--- src/rtl/fpga_input_ctrl.sv ---
// Board input front end: synchronizes, debounces and edge-captures two buttons and NUM_SW
// switches, exposing them as a small read-only register file with clear-on-read event flags.
module fpga_input_ctrl #(
  parameter int unsigned DEBOUNCE_CYCLES = 500000,
  parameter int unsigned NUM_SW          = 10
) (
  input  logic              Clock,
  input  logic              Rst_N,
  input  logic              Button_0,
  input  logic              Button_1,
  input  logic [NUM_SW-1:0] Switch,
  input  logic              Rd_En,
  input  logic [1:0]        Rd_Addr,
  output logic [31:0]       Rd_Data,
  output logic              Rd_Valid,
  output logic              Irq
);

  localparam int unsigned NB   = NUM_SW + 2;
  localparam int unsigned CntW = (DEBOUNCE_CYCLES > 1) ? $clog2(DEBOUNCE_CYCLES) : 1;
  localparam logic [CntW-1:0] CntMax = CntW'(DEBOUNCE_CYCLES - 1);
  // Bit order everywhere: {switches, button_1, button_0}; buttons are active-low on the pins.
  localparam logic [NB-1:0] BtnMask = NB'(2'b11);

  localparam logic [1:0] AddrSwState   = 2'd0;
  localparam logic [1:0] AddrBtnState  = 2'd1;
  localparam logic [1:0] AddrBtnEvents = 2'd2;
  localparam logic [1:0] AddrSwChange  = 2'd3;

  logic [NB-1:0]     w_raw;
  logic [NB-1:0]     r_sync1;
  logic [NB-1:0]     r_sync2;
  logic [NB-1:0]     w_sync_pol;
  logic [NB-1:0]     r_stable;
  logic [NB-1:0]     w_stable_d;
  logic [NB-1:0]     w_accept;
  logic [CntW-1:0]   r_cnt [NB];
  logic [CntW-1:0]   w_cnt_d [NB];

  logic [1:0]        w_press_set;
  logic [1:0]        w_rel_set;
  logic [NUM_SW-1:0] w_chg_set;
  logic [3:0]        r_events;
  logic [3:0]        w_events_d;
  logic [NUM_SW-1:0] r_sw_chg;
  logic [NUM_SW-1:0] w_sw_chg_d;

  logic              w_clr_btn;
  logic              w_clr_sw;
  logic [31:0]       w_rd_mux;
  logic [31:0]       r_rd_data;
  logic              r_rd_valid;
  logic              r_irq;

  assign w_raw = {Switch, Button_1, Button_0};

  // Convert to "pressed = 1" polarity so stable state and comparisons share one sense.
  assign w_sync_pol = r_sync2 ^ BtnMask;

  always_comb begin
    for (int i = 0; i < int'(NB); i++) begin
      w_accept[i] = 1'b0;
      w_cnt_d[i]  = r_cnt[i] + CntW'(1);
      if (w_sync_pol[i] == r_stable[i]) begin
        w_cnt_d[i] = '0;
      end else if (r_cnt[i] == CntMax) begin
        w_accept[i] = 1'b1;
        w_cnt_d[i]  = '0;
      end
    end
  end

  assign w_stable_d  = r_stable ^ w_accept;
  assign w_press_set = w_accept[1:0] & w_stable_d[1:0];
  assign w_rel_set   = w_accept[1:0] & ~w_stable_d[1:0];
  assign w_chg_set   = w_accept[NB-1:2];

  assign w_clr_btn = Rd_En && (Rd_Addr == AddrBtnEvents);
  assign w_clr_sw  = Rd_En && (Rd_Addr == AddrSwChange);

  // Set terms are OR-ed after the clear so an event landing on the read edge survives.
  assign w_events_d = (w_clr_btn ? 4'b0 : r_events) | {w_rel_set, w_press_set};
  assign w_sw_chg_d = (w_clr_sw ? '0 : r_sw_chg) | w_chg_set;

  always_comb begin
    w_rd_mux = '0;
    unique case (Rd_Addr)
      AddrSwState:   w_rd_mux = 32'(r_stable[NB-1:2]);
      AddrBtnState:  w_rd_mux = 32'(r_stable[1:0]);
      AddrBtnEvents: w_rd_mux = 32'(r_events);
      AddrSwChange:  w_rd_mux = 32'(r_sw_chg);
      default:       w_rd_mux = '0;
    endcase
  end

  always_ff @(posedge Clock) begin
    if (!Rst_N) begin
      r_sync1    <= BtnMask;
      r_sync2    <= BtnMask;
      r_stable   <= '0;
      r_events   <= '0;
      r_sw_chg   <= '0;
      r_rd_data  <= '0;
      r_rd_valid <= 1'b0;
      r_irq      <= 1'b0;
      for (int i = 0; i < int'(NB); i++) begin
        r_cnt[i] <= '0;
      end
    end else begin
      r_sync1    <= w_raw;
      r_sync2    <= r_sync1;
      r_stable   <= w_stable_d;
      r_events   <= w_events_d;
      r_sw_chg   <= w_sw_chg_d;
      r_rd_valid <= Rd_En;
      r_irq      <= |w_events_d;
      if (Rd_En) begin
        r_rd_data <= w_rd_mux;
      end
      for (int i = 0; i < int'(NB); i++) begin
        r_cnt[i] <= w_cnt_d[i];
      end
    end
  end

  assign Rd_Data  = r_rd_data;
  assign Rd_Valid = r_rd_valid;
  assign Irq      = r_irq;

endmodule

--- config.mk ---
export PLATFORM = asap7
export DESIGN_NAME = fpga_input_ctrl
export DESIGN_NICKNAME = d
export VERILOG_FILES = /design/src/rtl/fpga_input_ctrl.sv
export SDC_FILE = /design/constraint.sdc
export NUM_CORES = 1
export LEC_CHECK = 0
export ABC_AREA = 1
export CORE_ASPECT_RATIO = 1.1
export CORE_MARGIN = 1
export CORE_UTILIZATION = 64
export CORNER = TC
export CTS_CLUSTER_DIAMETER = 5
export DETAILED_ROUTE_END_ITERATION = 8
export DONT_BUFFER_PORTS = 1
export PLACE_DENSITY_LB_ADDON = 0.12
export SETUP_SLACK_MARGIN = 20.0
export SYNTH_ARGS = -nofsm -noshare
export SYNTH_HDL_FRONTEND = slang
export SYNTH_SLANG_ARGS = --single-unit
--- constraint.sdc ---
# times in ps, capacitances in fF
create_clock -name Clock -period 290 [get_ports Clock]
set_input_delay 0 -clock Clock [delete_from_list [all_inputs] [get_ports Clock]]
set_output_delay 0 -clock Clock [all_outputs]
set_load 5 [all_outputs]
**Yosys cells after proc, flatten, opt, wreduce, memory -nomap -nowiden**

Memory sizes are Yosys's and may differ from the RTL's.
Cells that the tools add are included.

- Register bits after elaboration: 84
- RAM bits: 228
- Input port bits: 17
- Output and inout port bits: 34
- Logic and storage cells: 136
- Memories: 1

Memory list:

| memory | words | bits a word | read ports | clocked after memory_dff | wr ports | line | source |
|---|---|---|---|---|---|---|---|
| r_cnt | 12 | 19 | 12 | 0 | 12 | 37 | `logic [CntW-1:0] r_cnt [NB];` |

- $add $sub $neg: 12
- Equal/unequal tests: 27
- Multiplexer cells: 65
- Bitwise operators: 19
- Reductions and logical operators: 4

Operators by type and width:

| operator | number |
|---|---|
| $mux W19 | 36 |
| $add A19 B1 Y19 const B | 12 |
| $eq A19 B19 Y1 const B | 12 |
| $pmux W32 S4 | 1 |
| $mux W1 | 26 |
| $eq A1 B1 Y1 | 12 |
| $or A1 B1 Y1 | 12 |
| $xor A12 B12 Y12 | 1 |
| $mux W10 | 1 |
| $or A10 B10 Y10 | 1 |
| $and A2 B2 Y2 | 2 |
| $eq A2 B2 Y1 const B | 2 |
| $mux W4 | 1 |
| $not A2 Y2 | 2 |
| $or A4 B4 Y4 | 1 |
| $reduce_or A4 Y1 | 1 |
| $eq A2 B1 Y1 const B | 1 |
| $logic_and A1 B1 Y1 | 2 |
| $logic_not A2 Y1 | 1 |

**Longest topological paths before layout**

Gate-level depths: netlist (run 1).

- Depth in word-level cells: 8
- Gate-level depth with buffers: 8
- Gate-level depth less buffers: 8

**Least setup slack after synthesis (run 1)**

OpenSTA, ideal clock, no wires.

- Path type: register to register
- Start: mem r_cnt[2][19] in the netlist's numbering
- End: mem r_cnt[2][32] in the netlist's numbering
- Setup time: 20.0 ps
- Data arrival time: 250.9 ps
- Data required time: 270.0 ps
- Setup slack: 19.2 ps
- Cell stages (with the launch flop): 7
- Buffers on the path: 1
- Clock period less this slack: 270.8 ps
- Cells stage by stage: DFFHQNx1 -> NOR2x2 -> NAND3x2 -> NOR2x2 -> AOI21x1 -> BUFx6f -> AND3x4

RTL lines:

| what | line |
|---|---|
| from (decl) | 37 |

==> results of run 1 <==
-- worst paths after layout --
check / cells past startpoint / to
max: 7 / r_cnt[2][12]
min: 6 / Rd_Data[2]
max reg2reg: 7 / r_cnt[2][12]
min reg2reg: 1 / r_sync2[0]
-- routing by layer --
metal  track usage [%]  share of wire [%]
M5                2.48                3.1
M2                20.8                 40
M3                20.0                 50
M6                   0                  0
M4                2.57                6.3
M7                   0                  0
-- cells by family (layout without fill, tap and decap cells) --
| family | after synthesis | count (layout) | share of synthesized area [%] |
|---|---|---|---|
| buffers and inverters | 300 | 486 | 7.38 |
| XOR/XNOR | 50 | 50 | 3.79 |
| flip-flops | 290 | 290 | 40.0 |
| other | 1 | 22 | 0.0207 |
| AND/OR/NAND/NOR | 760 | 760 | 37.7 |
| AO/OA/AOI/OAI | 216 | 216 | 11.1 |
-- critical path: stages, from the launching register on --
cell,delay [ps]
DFFHQNx1,64
NOR2x1,29
NAND3x2,35
NOR3x2,29
INVx1,22
NOR2x1,25
AND2x2,27
OA21x2,23
-- cells in the final DEF, fill, tap and decap left out, drive strengths merged, types with 50 or more instances in the layout --
cell	synthesis	layout
DFFHQN	290	290
INV	253	262
BUF	47	222
NOR2	212	212
AND3	158	158
NAND2	154	154
AND2	85	85
OAI21	58	58
AO21	55	55
AOI21	50	50
-- where the power goes --
part,internal [mW],leakage (nW),switching (mW)
Combinational,0.0328,135,0.0476
Clock,0.695,15.4,0.480
Sequential,1.19,63.6,0.00491
-- metrics by stage --
stage               worst slack [ps]  area [um^2]
floorplan                       19.4          212
global placement                20.6          216
detailed placement              17.0          216
CTS                             21.7          235
global route                    20.6          237
finish                          28.4          237
-- flip-flops by register name, summed over array words and instances (netlist names) --
| name | flops |
|---|---|
| Irq | 1 |
| r_sync1 | 12 |
| r_stable | 12 |
| r_events | 4 |
| Rd_Valid | 1 |
| r_sw_chg | 10 |
| Rd_Data | 10 |
| r_sync2 | 12 |
| r_cnt | 228 |
-- cell type report --
class	count	share of cell area (%)
multi-input cells	1026	47.0
flip-flops and latches	290	35.7
repair buffers	159	5.44
inverters	253	4.75
clock buffers	63	4.31
well taps	140	1.72
clock inverters	11	0.683
tie cells	22	0.406
-- timing repair --
| action | in CTS | in global routing |
|---|---|---|
| endpoints found under the hold margin | 245 | 0 |
| setup buffers | 2 | 20 |
| pin swaps | 1 | 12 |
| hold buffers | 98 | 0 |
| setup endpoints to repair | 6 | 45 |
| resized for setup | 0 | 3 |
==> impl_metrics.py, run 1 <==
metrics = {
    "synthesis": {
        "async_flop_share_pct": 0,
        "ys_seq_area_share_pct": 40.0,
        "syn_avg_cell_area_um2": 0.131,
        "syn_area_um2": 211,
        "synth_most_common_cell": "DFFHQNx1",
        "ys_top_cells_by_count": "DFFHQNx1, INVx1, NOR2x1, NAND2x1, AND3x1",
        "synthCells": 1617,
        "synth_top_area_cell": "DFFHQNx1",
        "synth_top_area_share_pct": 40.0,
        "yosysUniqueCellTypes": 39,
        "synth-seq-cells": 290,
        "synth_area_leaders": "DFFHQNx1, NOR2x1, NAND2x1, AND3x1, INVx1",
        "yosysWarningCount": 1,
        "synthFlopType": "DFFHQNx1",
    },
    "timing": {
        "rsz0062_at_grt": "no",
        "finalCritPeriodShare_pct": 90.2,
        "worstMarginPinSlew_ps": 218,
        "fin_hold_ws_ps": 5.97,
        "max_freq_ghz": 3.82,
        "setup-tns-final_ps": 0,
        "max_slew_margin_pct": 31.9,
        "layout_min_cycle_time_ps": 262,
        "clock_skew_ps": 7.70,
        "setup_viol": 0,
        "hold_viol": 0,
        "finalMaxSlewViolations": 0,
    },
    "critical_path": {
        "cp.required_ps": 380,
        "critPathLaunch": "r_cnt[2][2]",
        "cp-start-kind": "register",
        "r2r_setup_slack_ps": 28,
        "cp_max_fo": 7,
        "cp-end-kind": "register",
        "arrival_ps": 351,
        "worstSetupPathType": "register to register",
        "worstReg2RegStart": "r_cnt[2][2]",
    },
    "cells_and_area": {
        "area_growth_pct": 12.1,
        "multiInputGateArea_um2": 112,
        "drive_above_1_share_pct": 28.6,
        "fillers": 1704,
        "seq_area_um2": 84.6,
        "nets": 1809,
        "instances_no_fill": 1964,
        "final_core_util_pct": 72.6,
        "antenna_cells": 0,
    },
    "cts": {
        "clock_latency_ps": 99,
        "cts_tree": "done",
        "clk_pin_slew_worst_paths_ps": 16,
        "clkSinkCount": 290,
        "numCtsBuffers": 40,
        "cts_max_level": 2,
        "cts-root-buf": "BUFx4",
        "clk_path_buf_depth": 3,
    },
    "min_path": {
        "hp-start": "Rd_En",
        "hold_path_class": "primary input to register",
    },
    "floorplanning": {
        "start_util_pct": 64.8,
        "die_w_um": 19.3,
        "fp.dieH_um": 21.1,
        "fp-row-count": 70,
        "dieArea_um2": 407,
        "coreArea_um2": 327,
        "io_pins": 51,
    },
    "power": {
        "power_leakage_nw": 214,
        "power_mw": 2.45,
        "vdd_ir_drop_max_mv": 4.39,
        "p_per_area_nw_per_um2": 10300,
    },
    "global_route": {
        "grt_usage_pct": 9.43,
        "first_global_vias": 12300,
        "grt_max_degree": 49,
        "grt_overflow_total": 0,
        "grt_first_pass_wirelength_mm": 5.24,
    },
    "detailed_routing": {
        "drtPass1Iterations": 4,
        "drtIter0Drc": 295,
        "drt-m2-wl_mm": 1.24,
        "vias": 12700,
        "routed-wl-m4_um": 195,
        "wl_per_cell_um": 1.58,
        "viasPerCell": 6.49,
        "m3_length_mm": 1.56,
        "drc": 0,
        "ant_nets": 0,
        "totalWireLength_mm": 3.10,
    },
    "run": {
        "cap_violations": 0,
    },
    "outcome": {
        "status": "complete, no violations",
    },
    "placed_design": {
        "numPortBuffers": 0,
        "dp_hpwl_mm": 2.17,
        "routabilityCongestion": 0.557,
        "place_inst": 1770,
    },
}
Note: power is estimated with default switching activity, not from simulation.
==> run 2: changes to the inputs <==
--- a/config.mk
+++ b/config.mk
@@ -8,8 +8,9 @@
 export ABC_AREA = 1
 export CORE_ASPECT_RATIO = 1.1
 export CORE_MARGIN = 1
-export CORE_UTILIZATION = 64
+export CORE_UTILIZATION = 65
 export CORNER = TC
+export CTS_BUF_LIST = BUFx8_ASAP7_75t_R
 export CTS_CLUSTER_DIAMETER = 5
 export DETAILED_ROUTE_END_ITERATION = 8
 export DONT_BUFFER_PORTS = 1
==> impl_metrics.py, run 2 (synthesized netlist as in run 1, its figures left out) <==
metrics = {
    "cells_and_area": {
        "seq_area_um2": 84.6,
        "area_growth_pct": 14.1,
        "fillers": 1553,
        "final_area_um2": 241,
        "mostFrequentLayoutCell": "DFFHQNx1",
        "nets": 1898,
        "multiInputGateArea_um2": 111,
        "final_cell_mix": "DFFHQNx1, INVx1, NOR2x1, BUFx2, NAND2x1",
        "drive_above_1_share_pct": 31.5,
        "top_register": "r_cnt",
        "largest_register_ffs": 228,
        "antenna_cells": 0,
    },
    "critical_path": {
        "worst-path-buf-inv": 2,
        "r2r_setup_slack_ps": 21,
        "path_cells": "NOR2x2 -> NAND2x2 -> NOR2x2 -> NAND3x2 -> NAND3x2 -> BUFx3 -> NOR3x1 -> BUFx2",
        "slowest_delay_ps": 65,
        "worstSetupPathType": "register to register",
        "cp.required_ps": 360,
        "cp-start-kind": "register",
        "critPathLaunch": "r_cnt[0][0]",
        "reg2reg_depth": 8,
        "arrival_ps": 339,
        "crit_path_end": "r_cnt[0][1]",
        "cp.depth": 8,
        "worstReg2RegStart": "r_cnt[0][0]",
        "critPathTopFamily": "simple AND/OR/NAND/NOR gates",
        "cp_max_fo": 9,
        "cp-end-kind": "register",
        "rr_endpoint": "r_cnt[0][1]",
        "slowest_stage": "DFFHQNx1",
    },
    "power": {
        "vdd_ir_drop_max_mv": 3.59,
        "p_per_area_nw_per_um2": 9360,
        "power_leakage_nw": 224,
    },
    "timing": {
        "max_slew_margin_pct": 71.0,
        "finalMaxSlewViolations": 0,
        "clock_skew_ps": 5.72,
        "setup-tns-final_ps": 0,
        "finalCritPeriodShare_pct": 92.7,
        "max_freq_ghz": 3.72,
        "fin_hold_ws_ps": -72.3,
        "hold_viol": 22,
        "layout_min_cycle_time_ps": 269,
        "setup_viol": 0,
        "rsz0062_at_grt": "yes",
        "worstMarginPinSlew_ps": 92.7,
    },
    "min_path": {
        "hold_path_class": "primary input to register",
        "hp-start": "Rst_N",
        "hold_depth": 2,
    },
    "floorplanning": {
        "dieArea_um2": 402,
        "io_pins": 51,
        "coreArea_um2": 320,
        "die_w_um": 19.2,
        "start_util_pct": 66.1,
        "fp-row-count": 69,
        "fp.dieH_um": 20.9,
    },
    "detailed_routing": {
        "totalWireLength_mm": 3.15,
        "ant_nets": 0,
        "wl_per_cell_um": 1.54,
        "vias": 13100,
        "drt-m2-wl_mm": 1.27,
        "routed-wl-m4_um": 193,
        "drtPass1Iterations": 4,
        "drc": 0,
        "viasPerCell": 6.40,
        "m3_length_mm": 1.61,
        "drtIter0Drc": 222,
    },
    "placed_design": {
        "numPortBuffers": 0,
        "dp_hpwl_mm": 2.18,
        "routabilityCongestion": 0.545,
        "dpl_cell_area_um2": 216,
    },
    "cts": {
        "clock_latency_ps": 82,
        "cts_tree": "done",
        "clkSinkCount": 290,
        "clk_path_buf_depth": 3,
        "cts-root-buf": "BUFx8",
        "cts_max_level": 2,
        "numCtsBuffers": 38,
        "clk_pin_slew_worst_paths_ps": 16,
    },
    "outcome": {
        "violations": "negative hold slack",
        "status": "finished with violations",
    },
    "run": {
        "cap_violations": 0,
    },
    "global_route": {
        "grt_max_degree": 49,
        "grt_overflow_total": 0,
        "first_global_vias": 12700,
        "grt_first_pass_wirelength_mm": 5.34,
        "grt_usage_pct": 9.67,
    },
}
[run 2: changes by cell type in the layout (fill, tap and decap cells not counted), moves of 3 or more]
| cell | delta |
|---|---|
| BUFx2 | +70 |
| BUFx3 | +12 |
| BUFx10 | -9 |
| BUFx8 | +8 |
| INVx2 | +7 |
| BUFx4f | -6 |
| BUFx4 | -5 |
| INVx1 | +4 |
| INVx3 | +4 |
| BUFx6f | +3 |
[run 2: repair_timing]
| action | CTS | global route |
|---|---|---|
| hold buffers | 173 | 1 |
| pin swaps | 1 | 12 |
| setup buffers | 3 | 34 |
| endpoints found under the hold margin | 185 | 30 |
| cloned | 0 | 0 |
| endpoints found under the setup margin | 5 | 68 |
| resized for setup | 0 | 6 |
[run 2: area by class of cell]
type	count	area share, %
clock buffers	44	3.19
clock inverters	21	0.568
inverters	253	4.67
multi-input cells	1026	46.2
flip-flops and latches	290	35.1
well taps	138	1.67
tie cells	22	0.399
repair buffers	250	8.26
[run 2: where the power goes]
part,leakage [nW],internal (mW),switching [mW],total (mW)
logic,148,0.0375,0.0455,0.0832
clock network,11.8,0.535,0.441,0.976
registers,63.6,1.19,0.00493,1.20
total,224,1.77,0.492,2.26
[run 2: layer usage]
layer / share of wire, % / global-route usage [%] / vias up
M6: 0 / 0 / 0
M5: 2.6 / 2.12 / 0
M3: 51 / 20.9 / 357
M4: 6.1 / 2.31 / 70
M7: 0 / 0 / -
M2: 40 / 21.6 / 6982
M1: - / - / 5665
[run 2: worst min path at each step]
stage             endpoint  slack (ps)
2_1_floorplan  r_sync1[10]           6
3_3_place_gp    r_sync1[9]           6
3_5_place_dp    r_sync1[5]           6
4_1_cts        r_stable[9]         -77
5_1_grt        r_stable[9]         -71
6_report       r_stable[9]         -72
[run 2: per-stage QoR]
stage / hold WS (ps) / power [mW] / util [%] / std cells / setup WS [ps]
2_1_floorplan: 6.05 / 1.29 / - / 1638 / 19.4
3_3_place_gp: 6.20 / 1.29 / 67.5 / 1768 / 20.5
3_5_place_dp: 6.23 / 1.29 / 67.5 / 1768 / 15.4
4_1_cts: -76.6 / 2.26 / 74.3 / 2009 / 20.3
5_1_grt: -71.4 / 2.31 / 75.4 / 2044 / 13.0
6_report: -72.3 / 2.26 / 75.4 / 2044 / 21.0
==> run 3: changes to the inputs <==
--- a/config.mk
+++ b/config.mk
@@ -14,7 +14,7 @@
 export CTS_CLUSTER_DIAMETER = 5
 export DETAILED_ROUTE_END_ITERATION = 8
 export DONT_BUFFER_PORTS = 1
-export PLACE_DENSITY_LB_ADDON = 0.12
+export PLACE_DENSITY = 0.8
 export SETUP_SLACK_MARGIN = 20.0
 export SYNTH_ARGS = -nofsm -noshare
 export SYNTH_HDL_FRONTEND = slang
==> impl_metrics.py, run 3 (synthesized netlist as in run 1, its figures left out) <==
metrics = {
    "detailed_routing": {
        "ant_nets": 0,
        "wl_per_cell_um": 1.60,
        "drc": 0,
        "vias": 12700,
        "drtPass1Iterations": 3,
        "drtIter0Drc": 227,
        "viasPerCell": 6.59,
        "totalWireLength_mm": 3.10,
    },
    "placed_design": {
        "dpl_cell_area_um2": 216,
        "dp_worst_setup_slack_ps": 18.3,
        "place_inst": 1768,
        "dp_hpwl_mm": 2.21,
        "routabilityCongestion": 0.565,
        "numPortBuffers": 0,
    },
    "floorplanning": {
        "start_util_pct": 66.1,
        "fp.dieH_um": 20.9,
        "fp-row-count": 69,
        "coreArea_um2": 320,
        "dieArea_um2": 402,
        "io_pins": 51,
        "die_w_um": 19.2,
    },
    "power": {
        "power_leakage_nw": 209,
        "power_mw": 2.30,
        "vdd_ir_drop_max_mv": 3.33,
        "p_per_area_nw_per_um2": 9880,
    },
    "critical_path": {
        "arrival_ps": 333,
        "r2r_setup_slack_ps": 28,
        "cp_max_fo": 7,
        "worstSetupPathType": "register to register",
        "cp-end-kind": "register",
        "cp.required_ps": 361,
        "rr_endpoint": "r_cnt[2][46]",
        "cp-start-kind": "register",
        "reg2reg_depth": 7,
        "worstReg2RegStart": "r_cnt[2][38]",
    },
    "cells_and_area": {
        "final_cell_mix": "DFFHQNx1, INVx1, NOR2x1, NAND2x1, AND3x1",
        "top_register": "r_cnt",
        "drive_above_1_share_pct": 27.2,
        "area_growth_pct": 10.2,
        "largest_register_ffs": 228,
        "final_area_um2": 233,
        "mostFrequentLayoutCell": "DFFHQNx1",
        "antenna_cells": 0,
        "instances_no_fill": 1933,
        "nets": 1787,
    },
    "min_path": {
        "hold_depth": 6,
        "hp-start": "Switch[5]",
        "min_to": "r_sync1[7]",
        "hold_path_class": "primary input to register",
    },
    "timing": {
        "worstMarginPinSlew_ps": 218,
        "layout_min_cycle_time_ps": 262,
        "rsz0062_at_grt": "yes",
        "hold_viol": 0,
        "setup_viol": 0,
        "setup_ws_ps": 27.9,
        "max_freq_ghz": 3.82,
        "finalCritPeriodShare_pct": 90.4,
        "max_slew_margin_pct": 31.8,
        "setup-tns-final_ps": 0,
        "clock_skew_ps": 5.13,
        "finalMaxSlewViolations": 0,
    },
    "global_route": {
        "grt_overflow_total": 0,
        "grt_first_pass_wirelength_mm": 5.24,
        "grt_max_degree": 49,
        "grt_usage_pct": 9.53,
        "first_global_vias": 12400,
    },
    "cts": {
        "clk_path_buf_depth": 3,
        "cts_max_level": 2,
        "cts_tree": "done",
        "clk_pin_slew_worst_paths_ps": 14,
        "clkSinkCount": 290,
        "numCtsBuffers": 41,
        "clock_latency_ps": 82,
        "cts-root-buf": "BUFx8",
    },
    "outcome": {
        "status": "complete, no violations",
    },
    "run": {
        "cap_violations": 0,
    },
}
## run 3: worst max-delay path by stage
stage	slack, ps	endpoint	from
finish	28	r_cnt[2][46]	r_cnt[2][38]
global route	17	r_cnt[1][17]	r_cnt[1][0]
CTS	22	r_cnt[2][50]	r_cnt[2][38]
detailed placement	18	r_cnt[2][50]	r_cnt[2][38]
global placement	20	r_cnt[2][50]	r_cnt[2][38]
floorplan	19	r_cnt[2][32]	r_cnt[2][19]
## run 3: cell type report
class                           instances  area, um^2
Inverter                              253        11.3
Sequential cell                       290        84.6
Timing Repair Buffer                  136        11.1
Tap cell                              138        4.02
Multi-Input combinational cell       1026         111
Tie cell                               22       0.962
Clock buffer                           46        8.05
Fill cell                            1581        86.9
Clock inverter                         22        1.65
## run 3: metrics by stage
step	util (%)	hold WS, ps
floorplan	-	6.05
global placement	67.4	6.14
detailed placement	67.4	6.23
CTS	72.3	0.0432
global route	72.9	2.75
finish	72.9	6.82
## run 3: metal layers
metal	up-vias	GRT usage, %	wire, um
M6	0	0	0
M7	-	0	0
M5	0	2.19	83
M1	5443	-	-
M4	75	2.30	210
M3	401	20.7	1600
M2	6824	20.9	1200
## run 3: what timing repair did
action	CTS	global route
setup buffers	0	19
endpoints found under the hold margin	161	0
endpoints found under the setup margin	0	38
hold buffers	78	0
resized for setup	0	2
## run 3: where the power goes
part	internal (mW)	switching (mW)	total (mW)	leakage (nW)
Sequential	1.20	0.00517	1.20	63.6
Clock	0.565	0.462	1.03	12.7
Combinational	0.0298	0.0468	0.0767	133
## run 3: critical path, stage by stage (launching register included)
cell	delay (ps)
DFFHQNx1	65
NOR2x2	19
NAND2x2	26
NOR2x2	19
AND3x1	24
AOI21x1	36
BUFx3	35
AND3x4	26
